`src/rtl/player_life_ctrl.sv`:
```
// Game-level sequencer for the player: qualifies hits, counts lives and levels,
// freezes movement while dying and times the respawn and immunity windows in frames.
module player_life_ctrl #(
   parameter int INITIAL_LIVES  = 3,
   parameter int MAX_LIVES      = 7,
   parameter int RESPAWN_FRAMES = 256,
   parameter int INVULN_FRAMES  = 64
) (
   input  logic       clk,
   input  logic       resetN,
   input  logic       startOfFrame,
   input  logic       startGame,
   input  logic       playerCollision,
   input  logic       levelCleared,
   output logic       hitOut,
   output logic       freezeMove,
   output logic       respawnReq,
   output logic       invulnerable,
   output logic [2:0] lives,
   output logic [3:0] level,
   output logic [1:0] gameState,
   output logic [1:0] deathPhase
);

   typedef enum logic [1:0] {
      S_IDLE      = 2'b00,
      S_PLAY      = 2'b01,
      S_DYING     = 2'b10,
      S_GAME_OVER = 2'b11
   } state_t;

   localparam logic [2:0] INIT_LIVES = 3'(INITIAL_LIVES);
   localparam logic [2:0] LIVES_CAP  = 3'(MAX_LIVES);
   localparam logic [8:0] RESP_LAST  = 9'(RESPAWN_FRAMES - 1);
   localparam logic [8:0] INV_LOAD   = 9'(INVULN_FRAMES);

   state_t     state_q, state_d;
   logic [2:0] lives_q, lives_d;
   logic [3:0] level_q, level_d;
   logic [8:0] death_cnt_q, death_cnt_d;
   logic [8:0] invuln_cnt_q, invuln_cnt_d;
   logic       respawn_req_q, respawn_req_d;

   logic       qual_hit;
   logic       start_load;
   logic       respawn_now;

   // Immunity is judged on the current count, so a hit on the frame that
   // drops the count from 1 to 0 is still ignored.
   assign qual_hit    = playerCollision && (state_q == S_PLAY) && (invuln_cnt_q == 9'd0);
   assign start_load  = startGame && ((state_q == S_IDLE) || (state_q == S_GAME_OVER));
   assign respawn_now = (state_q == S_DYING) && startOfFrame && (death_cnt_q == RESP_LAST);

   // State register and datapath flops
   always_ff @(posedge clk or negedge resetN) begin
      if (!resetN) begin
         state_q       <= S_IDLE;
         lives_q       <= INIT_LIVES;
         level_q       <= 4'd0;
         death_cnt_q   <= 9'd0;
         invuln_cnt_q  <= 9'd0;
         respawn_req_q <= 1'b0;
      end else begin
         state_q       <= state_d;
         lives_q       <= lives_d;
         level_q       <= level_d;
         death_cnt_q   <= death_cnt_d;
         invuln_cnt_q  <= invuln_cnt_d;
         respawn_req_q <= respawn_req_d;
      end
   end

   // Next-state logic
   always_comb begin
      state_d = state_q;
      case (state_q)
         S_IDLE, S_GAME_OVER: begin
            if (start_load) state_d = S_PLAY;
         end
         S_PLAY: begin
            if (qual_hit) state_d = (lives_q == 3'd1) ? S_GAME_OVER : S_DYING;
         end
         S_DYING: begin
            if (respawn_now) state_d = S_PLAY;
         end
         default: state_d = S_IDLE;
      endcase
   end

   // Counters, lives and level
   always_comb begin
      lives_d       = lives_q;
      level_d       = level_q;
      death_cnt_d   = death_cnt_q;
      invuln_cnt_d  = invuln_cnt_q;
      respawn_req_d = 1'b0;
      if (start_load) begin
         lives_d       = INIT_LIVES;
         level_d       = 4'd0;
         death_cnt_d   = 9'd0;
         invuln_cnt_d  = INV_LOAD;
         respawn_req_d = 1'b1;
      end else if (state_q == S_PLAY) begin
         if (qual_hit) begin
            // A hit swallows any same-cycle frame tick and level clear.
            lives_d     = lives_q - 3'd1;
            death_cnt_d = 9'd0;
         end else begin
            if (startOfFrame && (invuln_cnt_q != 9'd0)) invuln_cnt_d = invuln_cnt_q - 9'd1;
            if (levelCleared) begin
               level_d = level_q + 4'd1;
               lives_d = (lives_q >= LIVES_CAP) ? LIVES_CAP : lives_q + 3'd1;
            end
         end
      end else if ((state_q == S_DYING) && startOfFrame) begin
         if (respawn_now) begin
            death_cnt_d   = 9'd0;
            invuln_cnt_d  = INV_LOAD;
            respawn_req_d = 1'b1;
         end else begin
            death_cnt_d = death_cnt_q + 9'd1;
         end
      end
   end

   // Outputs
   always_comb begin
      freezeMove   = (state_q != S_PLAY);
      invulnerable = (invuln_cnt_q != 9'd0);
      hitOut       = qual_hit;
      respawnReq   = respawn_req_q;
      lives        = lives_q;
      level        = level_q;
      gameState    = state_q;
      deathPhase   = death_cnt_q[7:6];
   end

endmodule
```
`config.mk`:
```
export PLATFORM = ihp-sg13g2
export DESIGN_NAME = player_life_ctrl
export DESIGN_NICKNAME = d
export VERILOG_FILES = /design/src/rtl/player_life_ctrl.sv
export SDC_FILE = /design/constraint.sdc
export NUM_CORES = 1
export LEC_CHECK = 0
export BUFFER_PORTS_ARGS = -buffer_cell sg13g2_buf_4
export CAP_MARGIN = 5
export CORE_MARGIN = 20
export CORE_UTILIZATION = 55
export DETAILED_ROUTE_END_ITERATION = 8
export PLACE_DENSITY = 0.78
export SETUP_SLACK_MARGIN = 0.1
export SKIP_LAST_GASP = 1
export SLEW_MARGIN = 40
export SYNTH_ARGS = -nofsm -noshare
export SYNTH_HDL_FRONTEND = slang
export SYNTH_SLANG_ARGS = --single-unit
export TNS_END_PERCENT = 1
```
`constraint.sdc`:
```
create_clock -name clk -period 2.8 [get_ports clk]
set_input_delay 0.7 -clock clk [delete_from_list [all_inputs] [get_ports clk]]
set_output_delay 0.7 -clock clk [all_outputs]
set_load 0.005 [all_outputs]
```
======== Yosys cells after proc, flatten, opt, wreduce, memory -nomap -nowiden ========
Cells that the tools add are included.
W data, S select, Z words.
word-level totals
  register bits after elaboration ......... 28
  input bits .............................. 6
  output and inout port bits .............. 15
cells by class
  add/subtract/negate cells ............... 5
  order comparisons ....................... 1
  eq/ne operators ......................... 13
  muxes and demuxes ....................... 29
  reductions and logical operators ........ 21
operators with widths
  operator               count
  $mux W9                11
  $mux W4                4
  $mux W3                5
  $add A9 B1 Y9 const B  1
  $eq A9 B8 Y1 const B   1
  $logic_not A9 Y1       1
  $reduce_bool A3 Y1     3
  $reduce_bool A9 Y1     1
  $sub A9 B1 Y9 const B  1
  $logic_and A1 B1 Y1    6
  $mux W2                3
  $ne A2 B2 Y1 const B   3
  $ne A3 B3 Y1 const B   2
  $pmux W2 S3            1
  $reduce_and A3 Y1      2
  $mux W1                5
  $add A4 B1 Y4 const B  1
  $eq A2 B2 Y1 const B   2
  $ne A2 B1 Y1 const B   2
  $reduce_and A2 Y1      2
  $reduce_and A4 Y1      1
  $reduce_bool A2 Y1     2
  $add A3 B1 Y3 const B  1
  $eq A3 B1 Y1 const B   1
  other kinds (7)        7

======== Longest topological paths before layout ========
Gate-level depths: netlist of the first run.
  depth in word-level cells ............... 7
  mapped depth ............................ 8

======== Worst setup path before layout of the first run ========
Ideal clock, no wire load.
  path kind ............................... in2out
  from .................................... input playerCollision
  to ...................................... output hitOut
  arrival ................................. 1133 ps
  data required time ...................... 2100 ps
  setup slack ............................. 967 ps
  cell stages on the path ................. 4
  path buffers ............................ 1
  cell sequence ........................... nand3b_1 -> or4_1 -> buf_1 -> inv_1
between the ends
  word-level cells in the longest chain between the ends .. 2
ends and longest elaborated chain
  item                              RTL line  source
  start, declared                   13        input logic playerCollision,
  $logic_and A1 B1 Y1 (2 in a row)  50        assign qual_hit = playerCollision && (state_q == S_PLAY) && (invuln_cnt_q == 9'd0);
  end, declared                     15        output logic hitOut,
Every way passes these cells.

======== Final worst setup path of the first run ========
Same ends and word-level chain as after synthesis.

==> results.json, run 1 <==
{
  "clock_period_minus_final_worst_setup_slack_ns": 2.06,
  "die-area_sq_um": 12500,
  "ys_seq_area_frac": 0.485,
  "synth_seq_cells": 28,
  "cp_data_arrival_time_ns": 1.36,
  "post_cts_setup_repair_bufs": 0,
  "taps": 0,
  "crit_path_start_kind": "input pin",
  "crit_fanout": 7,
  "total_routing_resource_utilization_after_global_routing": 0.0567,
  "seqPwrFrac": 0.684,
  "pin_count": 21,
  "grt_ovf": 0,
  "yosys_warnings": 1,
  "total_iterations_of_the_first_detailed_routing_run": 4,
  "netlist_instances": 178,
  "r2r_setup_slack_ns": 1.15,
  "netSwitchingFraction": 0.218,
  "postCtsHoldBufs": 0,
  "core-area_sq_um": 4870,
  "outcome": "finished, final reports clean",
  "drv_fanout": 0,
  "antenna_cells": 0,
  "metal3RoutedLength_mm": 2.13,
  "drt-total-wl_mm": 4.94,
  "category_of_the_worst_setup_path_capture_point": "output port",
  "die_x_um": 112,
  "worst-slew-pin-transition_ns": 0.393,
  "drtAntennaViolNets": 0,
  "highest_layer": "Metal4",
  "clock_latency_ns": 0.19,
  "layout.nets": 214,
  "holdCritPathClass": "flip-flop to flip-flop",
  "syn_to_final_growth_pct": 12.8,
  "via_count_of_the_first_global_routing_pass": 1316,
  "drt_iter0_markers": 61,
  "setup-violations-final": 0,
  "synth_cell_types": 30,
  "synth_flop_cell": "sg13g2_dfrbpq_1",
  "final-hold-violation-count": 0,
  "power_report.internal_total_w": 0.000818,
  "critical_path.most_common_cell": "sg13g2_buf_4",
  "routed-wl-metal4_um": 210,
  "synth.cell_area_sq_um": 2830,
  "core.rowCount": 18,
  "tns_ns": 0,
  "critical_path_required_ns": 2.10,
  "h-tree-depth": 2,
  "cts_made_buffers": 5,
  "worst_ir_drop_vdd_mv": 5.26,
  "clock_power_share": 0.138,
  "net-switching-power_w": 0.000227,
  "timing.final.max_slew_violations": 0,
  "worst_path_largest_cell_delay_ns": 0.28,
  "root_buffer": "sg13g2_buf_4",
  "buffer_ports.inserted": 20,
  "final.hold.worst_slack_ns": 0.279,
  "grt_setup_unrepaired": "no",
  "grt_max_degree": 9,
  "max_clock_freq_ghz": 0.486,
  "drv.max_cap_violation_count": 0,
  "drc": 0,
  "post-dp-hpwl_mm": 3.94,
  "cts_repair_resize_count": 0,
  "clock_slew_at_reported_path_ffs_ns": 0.05,
  "die_y_um": 112,
  "grt_pass1_wl_mm": 7.89,
  "crit_path_top_delay_cell": "sg13g2_or4_1",
  "syn-num-nets": 184,
  "fillers": 252,
  "synthesis.area_per_instance_sq_um": 15.9,
  "drive_gt1_frac": 0.136,
  "reg2reg_depth": 7,
  "post_drt_wl_per_cell_um": 24.0,
  "pwr_density_cell_nw_per_um2": 328,
  "whs_path_depth": 1,
  "cts_tree": "done",
  "detail_route.vias_per_cell": 6.59,
  "antenna_found_initial": 0,
  "proportion_of_power_drawn_by_combinational_gates": 0.178,
  "initial_utilization": 0.582,
  "slew_headroom": 0.843,
  "worstSetupPathType": "input pin to output port",
  "routedLengthmetal2_mm": 2.60,
  "dr_total_vias": 1358,
  "cellLeakagePower_nw": 120,
  "timing.final.crit_share": 0.734,
  "clock_skew_ns": 0.00343,
  "cts.path.max_buffers": 2,
  "crit_path_cell_trace": "buf_4 > nand3b_1 > or4_1 > inv_1 > buf_4",
  "routability_congestion": 0.482,
  "cts_sinks": 28
}
==> critical path, delay by kind of cell <==
family,cells,cell delay [ns]
buffers and inverters,3,0.25
and+or+nand+nor,2,0.40
==> placed cells by master (no fill, tap or decap), drive strengths merged <==
master,count
o21ai,17
nor4,5
mux2,6
a22oi,2
a21o,6
nand3b,4
buf,35
dfrbpq,28
inv,13
or3,4
and2,5
nand3,5
or2,4
xor2,3
nor2,20
nand4,3
and3,1
nor3,6
nor2b,1
xnor2,1
nand2b,5
or4,2
a21oi,17
nand2,11
a221oi,2
==> stage by stage <==
stage	util	setup WS (ns)	std cells	power [W]	cell area, sq um
2_1_floorplan	-	0.967	178	0.000817	2830
3_3_place_gp	0.641	0.781	201	0.000894	3120
3_5_place_dp	0.641	0.740	201	0.000906	3120
4_1_cts	0.656	0.737	206	0.00105	3190
5_1_grt	0.656	0.686	206	0.00109	3190
6_report	0.656	0.744	206	0.00105	3190
==> routing by layer <==
metal | vias to the layer above | global-route usage
Metal5 | - | 0
Metal4 | 0 | 0.000392
Metal3 | 44 | 0.0826
Metal2 | 615 | 0.153
Metal1 | 699 | -
==> power by group through the flow <==
stage	Clock (W)	Sequential (W)	Combinational, W
4_1_cts	0.000150	0.000714	0.000186
3_5_place_dp	0	0.000722	0.000184
3_3_place_gp	0	0.000715	0.000180
5_1_grt	0.000164	0.000723	0.000206
2_1_floorplan	0	0.000704	0.000114
6_report	0.000145	0.000715	0.000186
==> final cells by class <==
| type | instances | area, sq um | share of cell area |
|---|---|---|---|
| clock buffer | 5 | 72.6 | 0.0227 |
| sequential | 28 | 1370 | 0.430 |
| timing repair buffer | 30 | 363 | 0.114 |
| inverter | 13 | 70.8 | 0.0222 |
| multi-input combinational | 130 | 1310 | 0.412 |
==> worst paths after layout <==
check,start,endpoint
worst min register to register,death_cnt_q[8]$_DFFE_PN0P_,death_cnt_q[8]$_DFFE_PN0P_
worst min-delay path,death_cnt_q[8]$_DFFE_PN0P_,death_cnt_q[8]$_DFFE_PN0P_
worst max-delay path,playerCollision,hitOut
min in group asynchronous,resetN,invuln_cnt_q[8]$_DFFE_PN0P_
worst max register to register,gameState[1]$_DFFE_PN0P_,invuln_cnt_q[3]$_DFFE_PN0P_
max in group asynchronous,resetN,level[0]$_DFFE_PN0P_
==> flip-flops by register name, summed over array words and instances (netlist names) <==
register      count
lives             3
death_cnt_q       9
respawnReq        1
invuln_cnt_q      9
gameState         2
level             4
==> logic make-up after synthesis <==
| logic type | share of synthesized area |
|---|---|
| multiplexers | 0.0385 |
| buffers and inverters | 0.0513 |
| AO/OA/AOI/OAI | 0.156 |
| flip-flops | 0.485 |
| XOR/XNOR | 0.0205 |
| AND/OR/NAND/NOR | 0.249 |
==> cell usage after synthesis, types with 4 or more instances <==
master,n,share of area
sg13g2_nand2b_1,5,0.016
sg13g2_mux2_1,6,0.038
sg13g2_dfrbpq_1,28,0.48
sg13g2_nor2_1,19,0.049
sg13g2_o21ai_1,17,0.054
sg13g2_a21oi_1,16,0.051
sg13g2_a21o_1,6,0.027
sg13g2_or2_1,4,0.013
sg13g2_or3_1,4,0.018
sg13g2_nor3_1,6,0.019
sg13g2_and2_1,5,0.016
sg13g2_nor4_1,4,0.015
sg13g2_nand2_1,11,0.028
sg13g2_nand3b_1,4,0.018
sg13g2_inv_1,13,0.025
sg13g2_buf_1,5,0.013
sg13g2_nand3_1,5,0.016
Power figures use the tool's default switching activity.
==> run 2: changes to the inputs <==
--- a/config.mk
+++ b/config.mk
@@ -8,9 +8,9 @@
 export BUFFER_PORTS_ARGS = -buffer_cell sg13g2_buf_4
 export CAP_MARGIN = 5
 export CORE_MARGIN = 20
-export CORE_UTILIZATION = 55
+export CORE_UTILIZATION = 52
 export DETAILED_ROUTE_END_ITERATION = 8
-export PLACE_DENSITY = 0.78
+export PLACE_DENSITY = 0.77
 export SETUP_SLACK_MARGIN = 0.1
 export SKIP_LAST_GASP = 1
 export SLEW_MARGIN = 40
==> constraint.sdc (replaced) <==
create_clock -name clk -period 1.6 [get_ports clk]
set_input_delay 0.4 -clock clk [delete_from_list [all_inputs] [get_ports clk]]
set_output_delay 0.4 -clock clk [all_outputs]
set_load 0.005 [all_outputs]
==> results.json, run 2 (synthesized netlist as in run 1, its figures left out) <==
{
  "final_core_utilization": 0.649,
  "worstSetupPathType": "flip-flop to output port",
  "initial_utilization": 0.566,
  "cp_data_arrival_time_ns": 1.05,
  "taps": 0,
  "clock_latency_ns": 0.20,
  "cts_made_buffers": 5,
  "grt_pass1_wl_mm": 8.64,
  "netSwitchingFraction": 0.224,
  "h-tree-depth": 2,
  "slew_headroom": 0.889,
  "area_used_by_multi_input_combinational_logic_sq_um": 1310,
  "critical_path_required_ns": 1.20,
  "cts_tree": "done",
  "clock_power_share": 0.141,
  "seqPwrFrac": 0.677,
  "core-area_sq_um": 5000,
  "die_y_um": 114,
  "proportion_of_power_drawn_by_combinational_gates": 0.182,
  "grt_ovf": 0,
  "reg2reg_from": "gameState[0]$_DFFE_PN0P_",
  "clock_skew_ns": 0.00566,
  "drv.max_cap_violation_count": 0,
  "tns_ns": 0,
  "grt_max_degree": 9,
  "drive_gt1_frac": 0.151,
  "antenna_cells": 0,
  "via_count_of_the_first_global_routing_pass": 1415,
  "dr_total_vias": 1390,
  "pwr_density_cell_nw_per_um2": 573,
  "detail_route.vias_per_cell": 6.56,
  "outcome": "finished, final reports clean",
  "timing.final.max_slew_violations": 0,
  "cellLeakagePower_nw": 127,
  "crit_fanout": 6,
  "grt_setup_unrepaired": "yes",
  "drt_iter0_markers": 119,
  "final_cell_mix": "25 x sg13g2_buf_4, 25 x sg13g2_dfrbpq_1, 19 x sg13g2_nor2_1",
  "timing.final.crit_share": 0.907,
  "final-hold-violation-count": 0,
  "cts_sinks": 28,
  "net-switching-power_w": 0.000415,
  "whs_path_depth": 1,
  "total_routing_resource_utilization_after_global_routing": 0.0602,
  "cts.path.max_buffers": 2,
  "drv_fanout": 0,
  "die-area_sq_um": 12900,
  "regArea_sq_um": 1380,
  "reg2reg_depth": 7,
  "holdCritPathClass": "flip-flop to flip-flop",
  "fillers": 251,
  "setup-violations-final": 0,
  "hold_end": "death_cnt_q[8]$_DFFE_PN0P_",
  "total_iterations_of_the_first_detailed_routing_run": 4,
  "buffer_ports.inserted": 20,
  "pin_count": 21,
  "crit_path_start_kind": "flip-flop",
  "drt-total-wl_mm": 5.25,
  "drtAntennaViolNets": 0,
  "post_drt_wl_per_cell_um": 24.8,
  "worst_ir_drop_vdd_mv": 5.63,
  "die_x_um": 114,
  "syn_to_final_growth_pct": 14.6,
  "drc": 0,
  "routability_congestion": 0.464,
  "power_report.internal_total_w": 0.00144,
  "post-dp-hpwl_mm": 4.05,
  "layout.nets": 220,
  "root_buffer": "sg13g2_buf_4",
  "antenna_found_initial": 0,
  "r2r_setup_slack_ns": 0.28,
  "category_of_the_worst_setup_path_capture_point": "output port",
  "clock_period_minus_final_worst_setup_slack_ns": 1.45,
  "hold_path.startpoint": "death_cnt_q[8]$_DFFE_PN0P_",
  "timing.rr.end": "death_cnt_q[4]$_DFFE_PN0P_",
  "max_clock_freq_ghz": 0.689,
  "worst-slew-pin-transition_ns": 0.278,
  "core.rowCount": 18,
  "clock_slew_at_reported_path_ffs_ns": 0.05
}
-- run 2: cell types whose count changed in the layout (fill, tap and decap cells not counted) --
cell / previous run / this run
sg13g2_buf_1: 10 / 16
sg13g2_dfrbpq_1: 28 / 25
sg13g2_dfrbpq_2: 0 / 3
sg13g2_inv_1: 13 / 12
sg13g2_inv_2: 0 / 1
-- run 2: how the worst max path moves through the flow --
stage	startpoint	to	slack, ns	depth (start not counted)
final	invuln_cnt_q[8]$_DFFE_PN0P_	hitOut	0.15	4
after detailed placement	playerCollision	hitOut	0.16	5
after floorplan	startOfFrame	invuln_cnt_q[0]$_DFFE_PN0P_	0.29	6
after CTS	invuln_cnt_q[7]$_DFFE_PN0P_	hitOut	0.10	4
after global placement	playerCollision	hitOut	0.18	5
after global routing	invuln_cnt_q[6]$_DFFE_PN0P_	invulnerable	0.09	4
-- run 2: stage by stage --
stage / setup slack [ns] / total power (W) / hold WS [ns] / instances / area [sq um]
floorplan: 0.292 / 0.00143 / 0.255 / 178 / 2830
finish: 0.149 / 0.00186 / 0.290 / 212 / 3240
global route: 0.0870 / 0.00194 / 0.293 / 212 / 3240
detailed placement: 0.163 / 0.00159 / 0.271 / 203 / 3130
CTS: 0.102 / 0.00184 / 0.287 / 208 / 3210
global placement: 0.182 / 0.00157 / 0.273 / 203 / 3130
-- run 2: per-layer routing --
metal / wire length [um] / vias up / part of all wire / global-route usage
Metal5: 0 / - / 0 / 0
Metal4: 95 / 0 / 0.018 / 0
Metal3: 2240 / 22 / 0.43 / 0.0884
Metal2: 2910 / 659 / 0.55 / 0.162
Metal1: - / 709 / - / -
-- run 2: critical path, cell delays in order (launching register included) --
cell and delay (ns):
sg13g2_dfrbpq_2 0.21, sg13g2_or3_1 0.20, sg13g2_or4_1 0.30, sg13g2_inv_2 0.06, sg13g2_buf_4 0.09
-- run 2: layout make-up --
cell class	instances	share of cell area
Clock buffer	5	0.0224
Inverter	13	0.0224
Multi-Input combinational cell	130	0.405
Sequential cell	28	0.425
Timing Repair Buffer	36	0.125
-- run 2: repair_timing --
item                                    4_1_cts  5_1_grt
setup buffers                                 0        4
pin swaps                                     1        2
hold buffers                                  0        0
endpoints found under the setup margin        1        2
resized for setup                             0        4
-- run 2: power groups by stage --
| stage | Clock [W] | Combinational [W] | Sequential (W) |
|---|---|---|---|
| global route | 0.000294 | 0.000377 | 0.00127 |
| global placement | 0 | 0.000316 | 0.00125 |
| CTS | 0.000265 | 0.000329 | 0.00125 |
| finish | 0.000263 | 0.000338 | 0.00126 |
| floorplan | 0 | 0.000199 | 0.00123 |
| detailed placement | 0 | 0.000327 | 0.00126 |
==> run 3: changes to the inputs <==
--- a/config.mk
+++ b/config.mk
@@ -5,7 +5,7 @@
 export SDC_FILE = /design/constraint.sdc
 export NUM_CORES = 1
 export LEC_CHECK = 0
-export BUFFER_PORTS_ARGS = -buffer_cell sg13g2_buf_4
+export BUFFER_PORTS_ARGS = -buffer_cell sg13g2_buf_2
 export CAP_MARGIN = 5
 export CORE_MARGIN = 20
 export CORE_UTILIZATION = 52
==> results.json, run 3 (synthesized netlist as in run 1, its figures left out) <==
{
  "crit_path_start_kind": "flip-flop",
  "area_used_by_multi_input_combinational_logic_sq_um": 1320,
  "taps": 0,
  "buffer_ports.inserted": 20,
  "postCtsHoldBufs": 0,
  "drv_fanout": 0,
  "final-hold-violation-count": 0,
  "worst_path_largest_cell_delay_ns": 0.27,
  "regArea_sq_um": 1370,
  "drive_gt1_frac": 0.139,
  "cts_sinks": 28,
  "crit_path_top_delay_cell": "sg13g2_or4_1",
  "finalWorstSetupSlack_ns": 0.115,
  "drv.max_cap_violation_count": 0,
  "highest_layer": "Metal4",
  "category_of_the_worst_setup_path_capture_point": "output port",
  "pre_cts_ws_ns": 0.185,
  "cts.path.max_buffers": 2,
  "timing.final.crit_share": 0.928,
  "cts_tree": "done",
  "critical_path_required_ns": 1.20,
  "fin_area_sq_um": 3110,
  "drt-total-wl_mm": 4.86,
  "layout.cells.most_common": "sg13g2_dfrbpq_1",
  "post-dp-hpwl_mm": 3.68,
  "grt_setup_unrepaired": "yes",
  "outcome": "finished, final reports clean",
  "h-tree-depth": 2,
  "pwr_density_cell_nw_per_um2": 580,
  "holdCritPathClass": "flip-flop to flip-flop",
  "tns_ns": 0,
  "cts_made_buffers": 5,
  "die_y_um": 114,
  "layout.nets": 217,
  "clock_latency_ns": 0.20,
  "initial_utilization": 0.566,
  "fillers": 265,
  "die_x_um": 114,
  "via_count_of_the_first_global_routing_pass": 1342,
  "post_drt_wl_per_cell_um": 23.2,
  "root_buffer": "sg13g2_buf_4",
  "cellLeakagePower_nw": 132,
  "grt_pass1_wl_mm": 7.91,
  "post_cts_setup_repair_bufs": 0,
  "worst_ir_drop_vdd_mv": 4.93,
  "routedLengthmetal2_mm": 2.48,
  "setup-violations-final": 0,
  "placed_cell_area_sq_um": 3030,
  "routed-wl-metal4_um": 173,
  "worstSetupPathType": "flip-flop to output port",
  "core.rowCount": 18,
  "clock_period_minus_final_worst_setup_slack_ns": 1.49,
  "total_iterations_of_the_first_detailed_routing_run": 4,
  "syn_to_final_growth_pct": 9.94,
  "core-area_sq_um": 5000,
  "drt_iter0_markers": 100,
  "worst-slew-pin-transition_ns": 0.282,
  "clock_slew_at_reported_path_ffs_ns": 0.05,
  "clock_skew_ns": 0.00292,
  "dp_cells": 204,
  "grt_ovf": 0,
  "pin_count": 21,
  "antenna_found_initial": 0,
  "antenna_cells": 0,
  "r2r_setup_slack_ns": 0.33,
  "routability_congestion": 0.464,
  "final_cell_mix": "28 x sg13g2_dfrbpq_1, 20 x sg13g2_buf_2, 19 x sg13g2_nor2_1",
  "total_routing_resource_utilization_after_global_routing": 0.0557,
  "max_clock_freq_ghz": 0.673,
  "crit_fanout": 7,
  "cp_data_arrival_time_ns": 1.09,
  "drtAntennaViolNets": 0,
  "grt_max_degree": 9,
  "crit_path_cell_trace": "or3_1 > or4_1 > inv_1 > buf_2",
  "post_layout_nonfiller_instances": 209,
  "drc": 0,
  "dr_total_vias": 1345,
  "metal3RoutedLength_mm": 2.20,
  "detail_route.vias_per_cell": 6.44,
  "die-area_sq_um": 12900,
  "timing.final.max_slew_violations": 0,
  "slew_headroom": 0.887
}
## run 3: final cells by class
| type | count | area share |
|---|---|---|
| multi-input cells | 130 | 0.424 |
| repair buffers | 33 | 0.0886 |
| clock buffers | 5 | 0.0233 |
| flip-flops and latches | 28 | 0.441 |
| inverters | 13 | 0.0227 |
## run 3: worst max-delay path: cells and delay by family, from the launching register on
kind,cells,cell delay (ns)
flip-flops,1,0.23
AND/OR/NAND/NOR,2,0.50
buffers and inverters,2,0.16
## run 3: metrics by stage
step	power (W)	util	hold slack, ns
floorplan	0.00143	-	0.255
detailed placement	0.00155	0.607	0.274
global route	0.00189	0.623	0.294
global placement	0.00154	0.607	0.270
CTS	0.00181	0.621	0.288
finish	0.00180	0.623	0.283
## run 3: where the power goes
group / switching [W] / internal (W)
logic: 0.000151 / 0.000148
registers: 0.000102 / 0.00114
clock network: 0.000143 / 0.000116
total: 0.000397 / 0.00141
## run 3: worst paths after layout
path / startpoint / endpoint / cells after the start
setup reg to reg: gameState[0]$_DFFE_PN0P_ / invuln_cnt_q[3]$_DFFE_PN0P_ / 7
max in group asynchronous: resetN / gameState[1]$_DFFE_PN0P_ / 2
hold / removal: death_cnt_q[8]$_DFFE_PN0P_ / death_cnt_q[8]$_DFFE_PN0P_ / 1
min in group asynchronous: resetN / invuln_cnt_q[1]$_DFFE_PN0P_ / 1
hold reg to reg: death_cnt_q[8]$_DFFE_PN0P_ / death_cnt_q[8]$_DFFE_PN0P_ / 1
setup / recovery: invuln_cnt_q[7]$_DFFE_PN0P_ / hitOut / 4
## run 3: repair_timing
action	CTS	global route
resized for setup	0	1
endpoints found under the setup margin	1	2
pin swaps	1	1
## run 3: metal layers
layer,vias up,track usage
Metal1,706,-
Metal2,600,0.143
Metal3,39,0.0861
Metal4,0,0.00114
Metal5,-,0
